===== config.mk =====
export PLATFORM = ihp-sg13g2
export DESIGN_NAME = tcp_rx_arbiter_flat
export DESIGN_NICKNAME = d
export VERILOG_FILES = /design/src/rtl/tcp_rx_arbiter_if.sv /design/src/rtl/tcp_rx_arbiter.sv /design/src/flat_wrapper.sv
export SDC_FILE = /design/constraint.sdc
export NUM_CORES = 1
export LEC_CHECK = 0
export ABC_AREA = 1
export BUFFER_PORTS_ARGS = -buffer_cell sg13g2_buf_2
export CORE_ASPECT_RATIO = 1.4
export CORE_UTILIZATION = 56
export CTS_CLUSTER_SIZE = 6
export DETAILED_ROUTE_END_ITERATION = 16
export GPL_TIMING_DRIVEN = 0
export HOLD_SLACK_MARGIN = 0.15
export PLACE_DENSITY = 0.81
export SLEW_MARGIN = 30
export SYNTH_ARGS = -nofsm -noshare
export SYNTH_HDL_FRONTEND = slang
export SYNTH_SLANG_ARGS = --single-unit

===== constraint.sdc =====
create_clock -name CLOCK -period 2.9 [get_ports CLOCK]
set_input_delay 0.435 -clock CLOCK [delete_from_list [all_inputs] [get_ports CLOCK]]
set_output_delay 0.435 -clock CLOCK [all_outputs]
set_load 0.01 [all_outputs]

===== src/rtl/tcp_rx_arbiter_if.sv =====
// Byte-stream bundle between four sources, the arbiter and the Tcp parser.
// slave: arbiter side; master: the sources / parser side that drives it.
interface tcp_rx_arbiter_if;
  logic [3:0]  src_available;
  logic [3:0]  src_valid;
  logic [31:0] src_data;
  logic [3:0]  src_last;
  logic [3:0]  src_pause;
  logic        out_valid;
  logic [7:0]  out_data;
  logic        out_newpkt;

  modport slave (
    input  src_available,
    input  src_valid,
    input  src_data,
    input  src_last,
    output src_pause,
    output out_valid,
    output out_data,
    output out_newpkt
  );

  modport master (
    output src_available,
    output src_valid,
    output src_data,
    output src_last,
    input  src_pause,
    input  out_valid,
    input  out_data,
    input  out_newpkt
  );
endinterface


===== src/rtl/tcp_rx_arbiter.sv =====
// Packet-granular round-robin arbiter muxing four byte sources into one Tcp rx.
// Ports: CLOCK, RESETn, bus (slave), grant, busy, drop_count, timeout_count.
module tcp_rx_arbiter #(
  parameter int IFG     = 4,
  parameter int TIMEOUT = 255
) (
  input  logic               CLOCK,
  input  logic               RESETn,
  tcp_rx_arbiter_if.slave    bus,
  output logic [1:0]         grant,
  output logic               busy,
  output logic [15:0]        drop_count,
  output logic [7:0]         timeout_count
);

  typedef enum logic [1:0] {
    S_IDLE,
    S_GRANT,
    S_XFER,
    S_GAP
  } state_t;

  localparam logic [15:0] TO_M  = 16'(TIMEOUT - 1);
  localparam logic [15:0] GAP_M = 16'((IFG > 0) ? IFG - 1 : 0);
  localparam bit          NOGAP = (IFG == 0);

  state_t      state;
  logic [15:0] idle_cnt;
  logic [15:0] gap_cnt;

  logic [1:0]  pick;
  logic        pick_ok;
  logic [1:0]  idx;
  logic [3:0]  drop_mask;
  logic [2:0]  drop_n;
  logic [16:0] drop_sum;
  logic [15:0] drop_sat;
  logic [7:0]  gbyte;

  assign gbyte = bus.src_data[{grant, 3'b000} +: 8];

  // Search starts one past the last grant and wraps back to it last.
  always_comb begin
    pick    = grant;
    pick_ok = 1'b0;
    idx     = grant;
    for (int k = 1; k <= 4; k++) begin
      idx = grant + 2'(k);
      if (!pick_ok && bus.src_available[idx]) begin
        pick    = idx;
        pick_ok = 1'b1;
      end
    end
  end

  // Only the granted source's byte in XFER is kept; all others are drops.
  always_comb begin
    drop_mask = bus.src_valid;
    if (state == S_XFER)
      drop_mask[grant] = 1'b0;
    drop_n = {2'b00, drop_mask[0]} + {2'b00, drop_mask[1]}
           + {2'b00, drop_mask[2]} + {2'b00, drop_mask[3]};
    drop_sum = {1'b0, drop_count} + {14'd0, drop_n};
    drop_sat = drop_sum[16] ? 16'hFFFF : drop_sum[15:0];
  end

  always_ff @(posedge CLOCK or negedge RESETn) begin
    if (!RESETn) begin
      state          <= S_IDLE;
      idle_cnt       <= '0;
      gap_cnt        <= '0;
      grant          <= 2'd3;
      busy           <= 1'b0;
      drop_count     <= '0;
      timeout_count  <= '0;
      bus.src_pause  <= 4'hF;
      bus.out_valid  <= 1'b0;
      bus.out_data   <= 8'h00;
      bus.out_newpkt <= 1'b0;
    end else begin
      bus.out_valid  <= 1'b0;
      bus.out_newpkt <= 1'b0;
      drop_count     <= drop_sat;
      unique case (state)
        S_IDLE: begin
          if (pick_ok) begin
            grant <= pick;
            busy  <= 1'b1;
            state <= S_GRANT;
          end
        end
        S_GRANT: begin
          bus.src_pause[grant] <= 1'b0;
          bus.out_newpkt       <= 1'b1;
          idle_cnt             <= '0;
          state                <= S_XFER;
        end
        S_XFER: begin
          if (bus.src_valid[grant]) begin
            bus.out_valid <= 1'b1;
            bus.out_data  <= gbyte;
            idle_cnt      <= '0;
            if (bus.src_last[grant]) begin
              bus.src_pause <= 4'hF;
              gap_cnt       <= '0;
              busy          <= !NOGAP;
              state         <= NOGAP ? S_IDLE : S_GAP;
            end
          end else if (idle_cnt == TO_M) begin
            if (timeout_count != 8'hFF)
              timeout_count <= timeout_count + 8'd1;
            bus.src_pause <= 4'hF;
            gap_cnt       <= '0;
            busy          <= !NOGAP;
            state         <= NOGAP ? S_IDLE : S_GAP;
          end else begin
            idle_cnt <= idle_cnt + 16'd1;
          end
        end
        S_GAP: begin
          if (gap_cnt == GAP_M) begin
            busy  <= 1'b0;
            state <= S_IDLE;
          end else begin
            gap_cnt <= gap_cnt + 16'd1;
          end
        end
      endcase
    end
  end

endmodule


===== src/flat_wrapper.sv =====
// flat-port wrapper written by rule: the top's interface ports become plain ports
module tcp_rx_arbiter_flat 
#(
  parameter int IFG     = 4,
  parameter int TIMEOUT = 255
)
  (CLOCK, RESETn, grant, busy, drop_count, timeout_count, bus_src_available, bus_src_valid, bus_src_data, bus_src_last, bus_src_pause, bus_out_valid, bus_out_data, bus_out_newpkt);
  tcp_rx_arbiter_if bus_i ();
  input  logic CLOCK;
  input  logic RESETn;
  output logic [1:0] grant;
  output logic busy;
  output logic [15:0] drop_count;
  output logic [7:0] timeout_count;
  input wire logic [$bits(bus_i.src_available)-1:0] bus_src_available;
  input wire logic [$bits(bus_i.src_valid)-1:0] bus_src_valid;
  input wire logic [$bits(bus_i.src_data)-1:0] bus_src_data;
  input wire logic [$bits(bus_i.src_last)-1:0] bus_src_last;
  output wire logic [$bits(bus_i.src_pause)-1:0] bus_src_pause;
  output wire logic [$bits(bus_i.out_valid)-1:0] bus_out_valid;
  output wire logic [$bits(bus_i.out_data)-1:0] bus_out_data;
  output wire logic [$bits(bus_i.out_newpkt)-1:0] bus_out_newpkt;
  assign bus_i.src_available = bus_src_available;
  assign bus_i.src_valid = bus_src_valid;
  assign bus_i.src_data = bus_src_data;
  assign bus_i.src_last = bus_src_last;
  assign bus_src_pause = bus_i.src_pause;
  assign bus_out_valid = bus_i.out_valid;
  assign bus_out_data = bus_i.out_data;
  assign bus_out_newpkt = bus_i.out_newpkt;
  tcp_rx_arbiter #(.IFG(IFG), .TIMEOUT(TIMEOUT)) u_core (.CLOCK(CLOCK), .RESETn(RESETn), .bus(bus_i), .grant(grant), .busy(busy), .drop_count(drop_count), .timeout_count(timeout_count));
endmodule

# ---- Yosys cells after proc, flatten, opt, wreduce, memory -nomap -nowiden
# Cells that the tools add are included.
dict set report word_totals {
  reg_bits 75
  latch_bits 0
  ram_bits 0
  mem_bits_ro 0
  output_inout_bits 41
  wordCells 114
  n_memories 0
}
dict set report classes {
  n_addsub 10
  multipliers 0
  div_mod_pow 0
  magnitude_cmp 5
  n_eq_ne 12
  shifts 1
  muxes 50
  bitwise_logic 5
  reduce_logical 20
}
# cell count
set op_table {}
lappend op_table {{2-to-1 mux 16 bit} 7}
lappend op_table {{one-hot mux 16 bit (2 select lines)} 2}
lappend op_table {{adder 16 x 1 -> 16 bit (second input constant)} 2}
lappend op_table {{variable part select 32 x 6 -> 8 bit} 1}
lappend op_table {{2-to-1 mux 1 bit} 19}
lappend op_table {{adder 16 x 3 -> 17 bit} 1}
lappend op_table {{== test 16 x 2 -> 1 bit (second input constant)} 1}
lappend op_table {{== test 16 x 8 -> 1 bit (second input constant)} 1}
lappend op_table {{2-to-1 mux 2 bit} 8}
lappend op_table {{2-to-1 mux 4 bit} 4}
lappend op_table {{AND reduction 4 bit} 4}
lappend op_table {{binary-select mux 1 bit (select 2 bit)} 6}
lappend op_table {{less-than comparator 2 x 3 -> 1 bit (second input constant)} 4}
lappend op_table {{!= test 3 bit (second input constant)} 3}
lappend op_table {{adder 8 x 1 -> 8 bit (second input constant)} 1}
lappend op_table {{AND 4 bit} 2}
lappend op_table {{!= test 8 bit (second input constant)} 1}
lappend op_table {{one-hot mux 2 bit (4 select lines)} 1}
lappend op_table {{one-hot mux 4 bit (2 select lines)} 1}
lappend op_table {{adder 3 x 1 -> 3 bit} 2}
lappend op_table {{nonzero test 3 bit} 2}
lappend op_table {{AND reduction 5 bit} 1}
lappend op_table {{adder 2 bit (second input constant)} 2}
lappend op_table {{== test 2 bit (second input constant)} 2}
lappend op_table {{16 further kinds} 25}

# ---- Logic depth before layout (Yosys ltp)
# Gate-level depths: netlist of run 1.
dict set report depth {
  depth_word 15
  depth_mapped 22
  mapped_depth_nobuf 22
}

# ---- Least setup slack after synthesis of run 1
# No wires, ideal clock.
dict set report synth_path {
  kind {input port to flip-flop}
  startpoint {input bus_src_valid[0]}
  endpoint {register u_core.drop_count[8]}
  t_arrival_ns 2.020
  setup_slack_ns 0.752
  cell_stages 15
  path_cell_list {nor2b_1 nand2_2 nand2_2 xnor2_1 xnor2_1 nor2_2 a21oi_2 nand2_2 nand4_1 nor3_2 nand4_1 nor3_2 nand2_2 buf_4 o21ai_1}
}
dict set report synth_between {
  elab_chain_cells 7
}
# element line_no
set synth_lines {}
lappend synth_lines {{from (decl)} flat_wrapper.sv:16} ;# input wire logic [$bits(bus_i.src_valid)-1:0] bus_src_valid;
lappend synth_lines {{AND 4 bit (no line)} --}
lappend synth_lines {{2-to-1 mux 4 bit *} tcp_rx_arbiter.sv:59} ;# if (state == S_XFER)
lappend synth_lines {{adder 1 x 1 -> 2 bit *} tcp_rx_arbiter.sv:61} ;# drop_n = {2'b00, drop_mask[0]} + {2'b00, drop_mask[1]}
lappend synth_lines {{adder 3 x 1 -> 3 bit * (2 in a row)} tcp_rx_arbiter.sv:62} ;# + {2'b00, drop_mask[2]} + {2'b00, drop_mask[3]};
lappend synth_lines {{adder 16 x 3 -> 17 bit *} tcp_rx_arbiter.sv:63} ;# drop_sum = {1'b0, drop_count} + {14'd0, drop_n};
lappend synth_lines {{2-to-1 mux 16 bit *} tcp_rx_arbiter.sv:64} ;# drop_sat = drop_sum[16] ? 16'hFFFF : drop_sum[15:0];
lappend synth_lines {{named net u_core.drop_sat[8]} tcp_rx_arbiter.sv:37} ;# logic [15:0] drop_sat;
lappend synth_lines {{to (signal assigned)} tcp_rx_arbiter.sv:83} ;# drop_count <= drop_sat;
lappend synth_lines {{to (decl)} tcp_rx_arbiter.sv:12} ;# output logic [15:0] drop_count,
# Mark *: on every way through the listed nets, which the timed path passes. The rest lies on a longest branch.
# A chain may end at the register's enable or synchronous reset.

# ---- Worst setup path after layout of run 1
dict set report layout_path {
  startpoint {register u_core.state[1]}
  endpoint {register u_core.drop_count[5]}
}
dict set report layout_between {
  elab_chain_cells 7
}
# element line_no
set layout_lines {}
lappend layout_lines {{from (decl)} tcp_rx_arbiter.sv:27} ;# state_t state;
lappend layout_lines {{from (signal assigned)} tcp_rx_arbiter.sv:107} ;# state <= NOGAP ? S_IDLE : S_GAP;
lappend layout_lines {{from (signal assigned)} tcp_rx_arbiter.sv:115} ;# state <= NOGAP ? S_IDLE : S_GAP;
lappend layout_lines {{== test 2 bit *} tcp_rx_arbiter.sv:59}
lappend layout_lines {{2-to-1 mux 4 bit *} tcp_rx_arbiter.sv:59}
lappend layout_lines {{adder 1 x 1 -> 2 bit} tcp_rx_arbiter.sv:61}
lappend layout_lines {{adder 3 x 1 -> 3 bit} tcp_rx_arbiter.sv:62}
lappend layout_lines {{adder 3 x 1 -> 3 bit *} tcp_rx_arbiter.sv:62}
lappend layout_lines {{adder 16 x 3 -> 17 bit *} tcp_rx_arbiter.sv:63}
lappend layout_lines {{2-to-1 mux 16 bit *} tcp_rx_arbiter.sv:64}
lappend layout_lines {{named net u_core.drop_sat[5]} tcp_rx_arbiter.sv:37}
# Marks and branches as above.

==> flow_summary.yaml, run 1 <==
floorplan:
  start_util_pct: 57.0
  dieArea_sq_um: 22100
  taps: 0
  ios: 87
  core_area_sq_um: 12600
  chipHeight_um: 169
  rows: 35
  fp.dieW_um: 131
sta:
  worst_pin_slew_ns: 0.247
  fin_skew_ns: 0.00347
  hold_viol: 0
  final_max_slew_viol_count: 0
  relSlewSlack_pct: 90.1
  setup_tns_ns: 0
  max_freq_mhz: 387
  fanout_violations: 1
  period_minus_slack_ns: 2.59
  post-route-period-util_pct: 89.2
  setup_slack_ns: 0.313
  setup_viol: 0
detailed_routing:
  drtPass1Iterations: 5
  via_per_inst: 5.88
  vias: 3671
  drt_iter0_drc: 287
  post_drt_wl_per_cell_um: 22.7
  ant_nets: 0
  wl_metal3_um: 5830
  wl_metal4_um: 431
  metal2_length_um: 7880
  drc_errors: 0
  wirelength_um: 14100
run:
  max_cap_viol_count: 0
power:
  power_density_nw_per_um2: 426
  leakagePower_nw: 300
  ir_drop_uv: 5540
  totalPowerFinal_mw: 3.66
synthesis:
  synth_simple_gate_area_share_pct: 24.5
  syn_inst: 490
  ys_seq_elements: 75
  synth-compound-area-share_pct: 14.1
  syn-num-nets: 536
  synth_area_sq_um: 7200
  synth-xor-area-share_pct: 2.82
  synth.distinct_cells: 29
  ys_seq_area_share_pct: 51.0
  synth_warnings: 1
  avgSynthCellArea_sq_um: 14.7
  synth_comb_area_leader: "simple AND/OR/NAND/NOR gates"
  synthMuxAreaShare_pct: 0
run_status:
  violations: "fanout limit"
  status: "complete, but fails checks"
setup_path:
  worstPathArrival_ns: 2.79
  start_kind: "register"
  crit_chain: "buf_8, inv_2, nor2_2, a21oi_2, nand2_2, nand2_2, xnor2_1, xnor2_1, nor2_2, a21oi_2, nand2_2, nand4_1, nor3_2, nand4_1, buf_2, nor3_2, nand2_2, buf_4, buf_1, o21ai_1"
  cp_data_required_time_ns: 3.10
  crit_path_max_incr_delay_ns: 0.22
  end_kind: "register"
  path_class: "reg -> reg"
  slowest_stage: "nor3_2"
  path_buf_inv: 5
  cp_common_cell: "nand2_2"
  cp_top_family: "simple AND/OR/NAND/NOR gates"
  critPathMaxFanout: 8
finish:
  nNetsFinal: 667
  final_cell_mix: "87 x buf_2, 79 x inv_1, 75 x dfrbpq_1"
  final_common_cell: "buf_2"
  nFillCells: 633
  fin_area_sq_um: 8590
  area_growth_pct: 19.3
  antennaDiodeCount: 0
  drive_gt1_share_pct: 20.4
clock_tree:
  clk_path_buf_depth: 2
  cts_tree: "done"
  cts_max_level: 4
  numCtsBuffers: 17
  clkTransAtPathRegs_ns: 0.03
  numClockSinks: 75
  root_buffer: "buf_4"
  insertion_delay_ns: 0.33
place:
  place_area_sq_um: 8160
  hpwl_um: 11200
  io_buffer_count: 86
  pre_cts_ws_ns: 0.202
  routabilityCongestion: 0.573
global_routing:
  overflow: 0
  antenna_found_initial: 0
  grt_max_degree: 17
  grt_usage_pct: 9.12
  grt_pass1_vias: 3644
  grt_pass1_wl_um: 22800
worst_hold_path:
  hold_class: "reg -> reg"
-- layer usage --
layer | GRT usage (%) | vias up | share of wire (%)
Metal1 | - | 1937 | -
Metal2 | 24.8 | 1649 | 56
Metal3 | 13.2 | 85 | 41
Metal4 | 0.151 | 0 | 3.0
Metal5 | 0 | - | 0
-- worst paths after layout --
path | endpoint | cells after the start | start | slack [ns]
worst max-delay path | u_core.drop_count[5] | 20 | u_core.state[1] | 0.31
worst min-delay path | u_core.bus.src_pause[2] | 2 | u_core.bus.src_pause[2] | 0.30
worst max register to register | u_core.drop_count[5] | 20 | u_core.state[1] | 0.31
worst min register to register | u_core.bus.src_pause[2] | 2 | u_core.bus.src_pause[2] | 0.30
max in group asynchronous | u_core.idle_cnt[10] | 5 | RESETn | 1.85
min in group asynchronous | u_core.idle_cnt[5] | 3 | RESETn | 0.58
-- tightest hold or removal path, delay by kind of cell (launching register included) --
| family | cells | cell delay, ns |
|---|---|---|
| buf+inv | 1 | 0.04 |
| compound gates | 1 | 0.05 |
| flops | 1 | 0.17 |
-- through the flow --
stage | hold slack, ns | instances | utilization (%)
finish | 0.298 | 624 | 68.0
global placement | 0.282 | 576 | 63.2
CTS | 0.300 | 622 | 67.9
detailed placement | 0.290 | 600 | 64.6
global route | 0.317 | 624 | 68.0
floorplan | 0.275 | 490 | -
-- power by group --
part	internal (mW)	switching (mW)	total, mW
Clock	0.421	0.273	0.694
Combinational	0.449	0.695	1.14
Sequential	1.73	0.0958	1.82
-- kinds of logic (layout without fill, tap and decap cells) --
group                  Yosys count  count (layout)
AO/OA/AOI/OAI                  100             100
flip-flops                      75              75
buffers and inverters           88             222
AND/OR/NAND/NOR                213             213
XOR/XNOR                        14              14
-- what timing repair did --
action / CTS / global route
hold buffers: 0 / 0
gates resized for setup: 0 / 0
setup buffers: 0 / 2
endpoints found under the setup margin: 0 / 8
-- synthesized netlist by cell type, drive strengths merged --
| cell | instances | area share (%) |
|---|---|---|
| nor2b | 8 | 1.1 |
| and3 | 2 | 0.35 |
| buf | 10 | 1.6 |
| nor3 | 24 | 3.3 |
| o21ai | 21 | 2.6 |
| inv | 78 | 6.0 |
| a22oi | 25 | 3.8 |
| nand3 | 14 | 1.8 |
| nor2 | 70 | 7.3 |
| dfrbpq | 75 | 51 |
| nand2 | 73 | 7.7 |
| a21oi | 41 | 5.3 |
| a21o | 11 | 1.9 |
| and2 | 3 | 0.38 |
| nand2b | 6 | 0.76 |
| a221oi | 2 | 0.40 |
| nor4 | 4 | 0.60 |
| xor2 | 5 | 1.0 |
| nand4 | 8 | 1.2 |
| xnor2 | 9 | 1.8 |
| nand3b | 1 | 0.18 |
-- sequential cells by signal, summed over array words and instances (netlist names) --
register	count
u_core.bus.out_newpkt	1
u_core.drop_count	16
u_core.idle_cnt	16
u_core.timeout_count	8
u_core.state	2
u_core.busy	1
u_core.bus.out_data	8
u_core.grant	2
u_core.bus.src_pause	4
u_core.bus.out_valid	1
u_core.gap_cnt	16
-- final cells by class --
| type | instances | area, sq um | area share [%] |
|---|---|---|---|
| Clock inverter | 5 | 27.2 | 0.317 |
| Inverter | 78 | 432 | 5.03 |
| Timing Repair Buffer | 112 | 971 | 11.3 |
| Buffer | 10 | 112 | 1.31 |
| Clock buffer | 17 | 392 | 4.56 |
| Multi-Input combinational cell | 327 | 2980 | 34.7 |
| Sequential cell | 75 | 3670 | 42.8 |
Power figures use the tool's default switching activity.
==> run 2: changes to the inputs <==
--- a/config.mk
+++ b/config.mk
@@ -8,12 +8,12 @@
 export ABC_AREA = 1
 export BUFFER_PORTS_ARGS = -buffer_cell sg13g2_buf_2
 export CORE_ASPECT_RATIO = 1.4
-export CORE_UTILIZATION = 56
+export CORE_UTILIZATION = 50
 export CTS_CLUSTER_SIZE = 6
 export DETAILED_ROUTE_END_ITERATION = 16
 export GPL_TIMING_DRIVEN = 0
 export HOLD_SLACK_MARGIN = 0.15
-export PLACE_DENSITY = 0.81
+export PLACE_DENSITY = 0.77
 export SLEW_MARGIN = 30
 export SYNTH_ARGS = -nofsm -noshare
 export SYNTH_HDL_FRONTEND = slang
==> constraint.sdc (replaced) <==
create_clock -name CLOCK -period 2.34 [get_ports CLOCK]
set_input_delay 0.351 -clock CLOCK [delete_from_list [all_inputs] [get_ports CLOCK]]
set_output_delay 0.351 -clock CLOCK [all_outputs]
set_load 0.01 [all_outputs]
==> flow_summary.yaml, run 2 (synthesis results as in run 1) <==
run_status:
  status: "complete, but fails checks"
  violations: "fanout limit"
finish:
  drive_gt1_share_pct: 22.8
  reg_top3: "u_core.drop_count (16), u_core.gap_cnt (16), u_core.idle_cnt (16)"
  final_cell_mix: "91 x buf_2, 79 x inv_1, 72 x dfrbpq_1"
  fin_area_sq_um: 9110
  multi_input_comb_area_sq_um: 3040
  nFillCells: 709
  final_common_cell: "buf_2"
  fin_util_pct: 64.6
  area_growth_pct: 26.5
  antennaDiodeCount: 0
  seq_area_sq_um: 3680
  nNetsFinal: 683
detailed_routing:
  drt_iter0_drc: 293
  via_per_inst: 5.96
  wl_metal4_um: 613
  drc_errors: 0
  vias: 3814
  post_drt_wl_per_cell_um: 23.0
  drtPass1Iterations: 4
  wl_metal3_um: 5920
  metal2_length_um: 8210
  ant_nets: 0
  wirelength_um: 14700
clock_tree:
  cts_max_level: 4
  numCtsBuffers: 17
  insertion_delay_ns: 0.29
  clk_path_buf_depth: 2
  cts_tree: "done"
  root_buffer: "buf_8"
  postCtsHoldBufs: 0
  clkTransAtPathRegs_ns: 0.03
  numClockSinks: 75
floorplan:
  chipHeight_um: 177
  ios: 87
  fp.dieW_um: 136
  core_area_sq_um: 14100
  start_util_pct: 51.1
  taps: 0
  rows: 37
  dieArea_sq_um: 24200
worst_hold_path:
  hold-path-cell-count: 2
  hold_class: "reg -> reg"
sta:
  setup_viol: 0
  post-route-period-util_pct: 92.4
  worst_pin_slew_ns: 0.234
  max_freq_mhz: 463
  setup_slack_ns: 0.178
  final_max_slew_viol_count: 0
  fanout_violations: 1
  hold_viol: 0
  relSlewSlack_pct: 90.7
  period_minus_slack_ns: 2.16
  fin_skew_ns: 0.00650
global_routing:
  grt_max_degree: 17
  overflow: 0
  grt_pass1_wl_um: 23400
  antenna_found_initial: 0
  grt_pass1_vias: 3801
  grt_usage_pct: 8.60
setup_path:
  start_kind: "register"
  end_kind: "register"
  worstPathArrival_ns: 2.34
  critPathMaxFanout: 6
  r2r_cells: 19
  path_class: "reg -> reg"
  cp_data_required_time_ns: 2.52
place:
  place_area_sq_um: 8150
  io_buffer_count: 86
  routabilityCongestion: 0.642
  pre_cts_ws_ns: -0.330
  hpwl_um: 11500
run:
  max_cap_viol_count: 0
power:
  leakagePower_nw: 370
  ir_drop_uv: 5030
  power_density_nw_per_um2: 569
run 2: cell types whose count changed in the layout (fill, tap and decap cells not counted), moves of 6 or more:
cell	before	now
buf_8	18	2
nor2_1	66	60
buf_1	32	45
buf_16	0	16
nor2_2	4	10
run 2: metrics by stage:
| step | cells | setup TNS (ns) | hold slack (ns) | total power, mW |
|---|---|---|---|---|
| final | 640 | 0 | 0.301 | 5.18 |
| after global routing | 640 | -0.0398 | 0.314 | 5.45 |
| after CTS | 625 | 0 | 0.299 | 5.15 |
| after detailed placement | 599 | -3.40 | 0.291 | 3.68 |
| after global placement | 576 | -0.443 | 0.282 | 3.59 |
| after floorplan | 490 | 0 | 0.275 | 3.18 |
run 2: final timing paths:
check,to,slack [ns],start
setup / recovery,u_core.drop_count[15],0.18,u_core.state[1]
hold / removal,u_core.busy,0.30,u_core.busy
setup reg to reg,u_core.drop_count[15],0.18,u_core.state[1]
hold reg to reg,u_core.busy,0.30,u_core.busy
max in group asynchronous,u_core.idle_cnt[15],1.31,RESETn
min in group asynchronous,u_core.drop_count[15],0.62,RESETn
run 2: report_power, final:
group / switching, mW / internal, mW
Sequential: 0.129 / 2.15
Combinational: 0.881 / 0.583
Clock: 0.415 / 1.03
run 2: routing by layer:
layer	track usage [%]	vias to the layer above	share of wire, %
Metal1	-	1969	-
Metal2	22.7	1737	56
Metal3	12.6	108	40
Metal4	0	0	4.2
Metal5	0	-	0
run 2: cell type report:
| class | instances | area share [%] |
|---|---|---|
| buffer | 9 | 0.976 |
| clock inverter | 5 | 0.299 |
| timing repair buffer | 129 | 12.1 |
| sequential | 75 | 40.4 |
| inverter | 78 | 4.74 |
| multi-input combinational | 327 | 33.3 |
| clock buffer | 17 | 8.22 |
run 2: critical path: stages, from the launching register on:
cell and delay [ns]:
dfrbpq_2 0.22, inv_2 0.04, nor2_2 0.13, a21oi_2 0.12
nand2_2 0.05, nand2_2 0.06, xnor2_1 0.11, xnor2_1 0.13
nor2_2 0.09, a21oi_2 0.08, nand2_2 0.05, nand4_1 0.14
nor3_2 0.12, nand4_1 0.12, buf_2 0.12, nor3_2 0.10
buf_2 0.13, nand3_1 0.10, buf_1 0.10, nand2b_1 0.03
run 2: what timing repair did:
item | in CTS | in global routing
gates cloned | 0 | 0
gates resized for setup | 0 | 20
endpoints found under the setup margin | 15 | 25
setup buffers | 4 | 16
pin swaps | 3 | 15
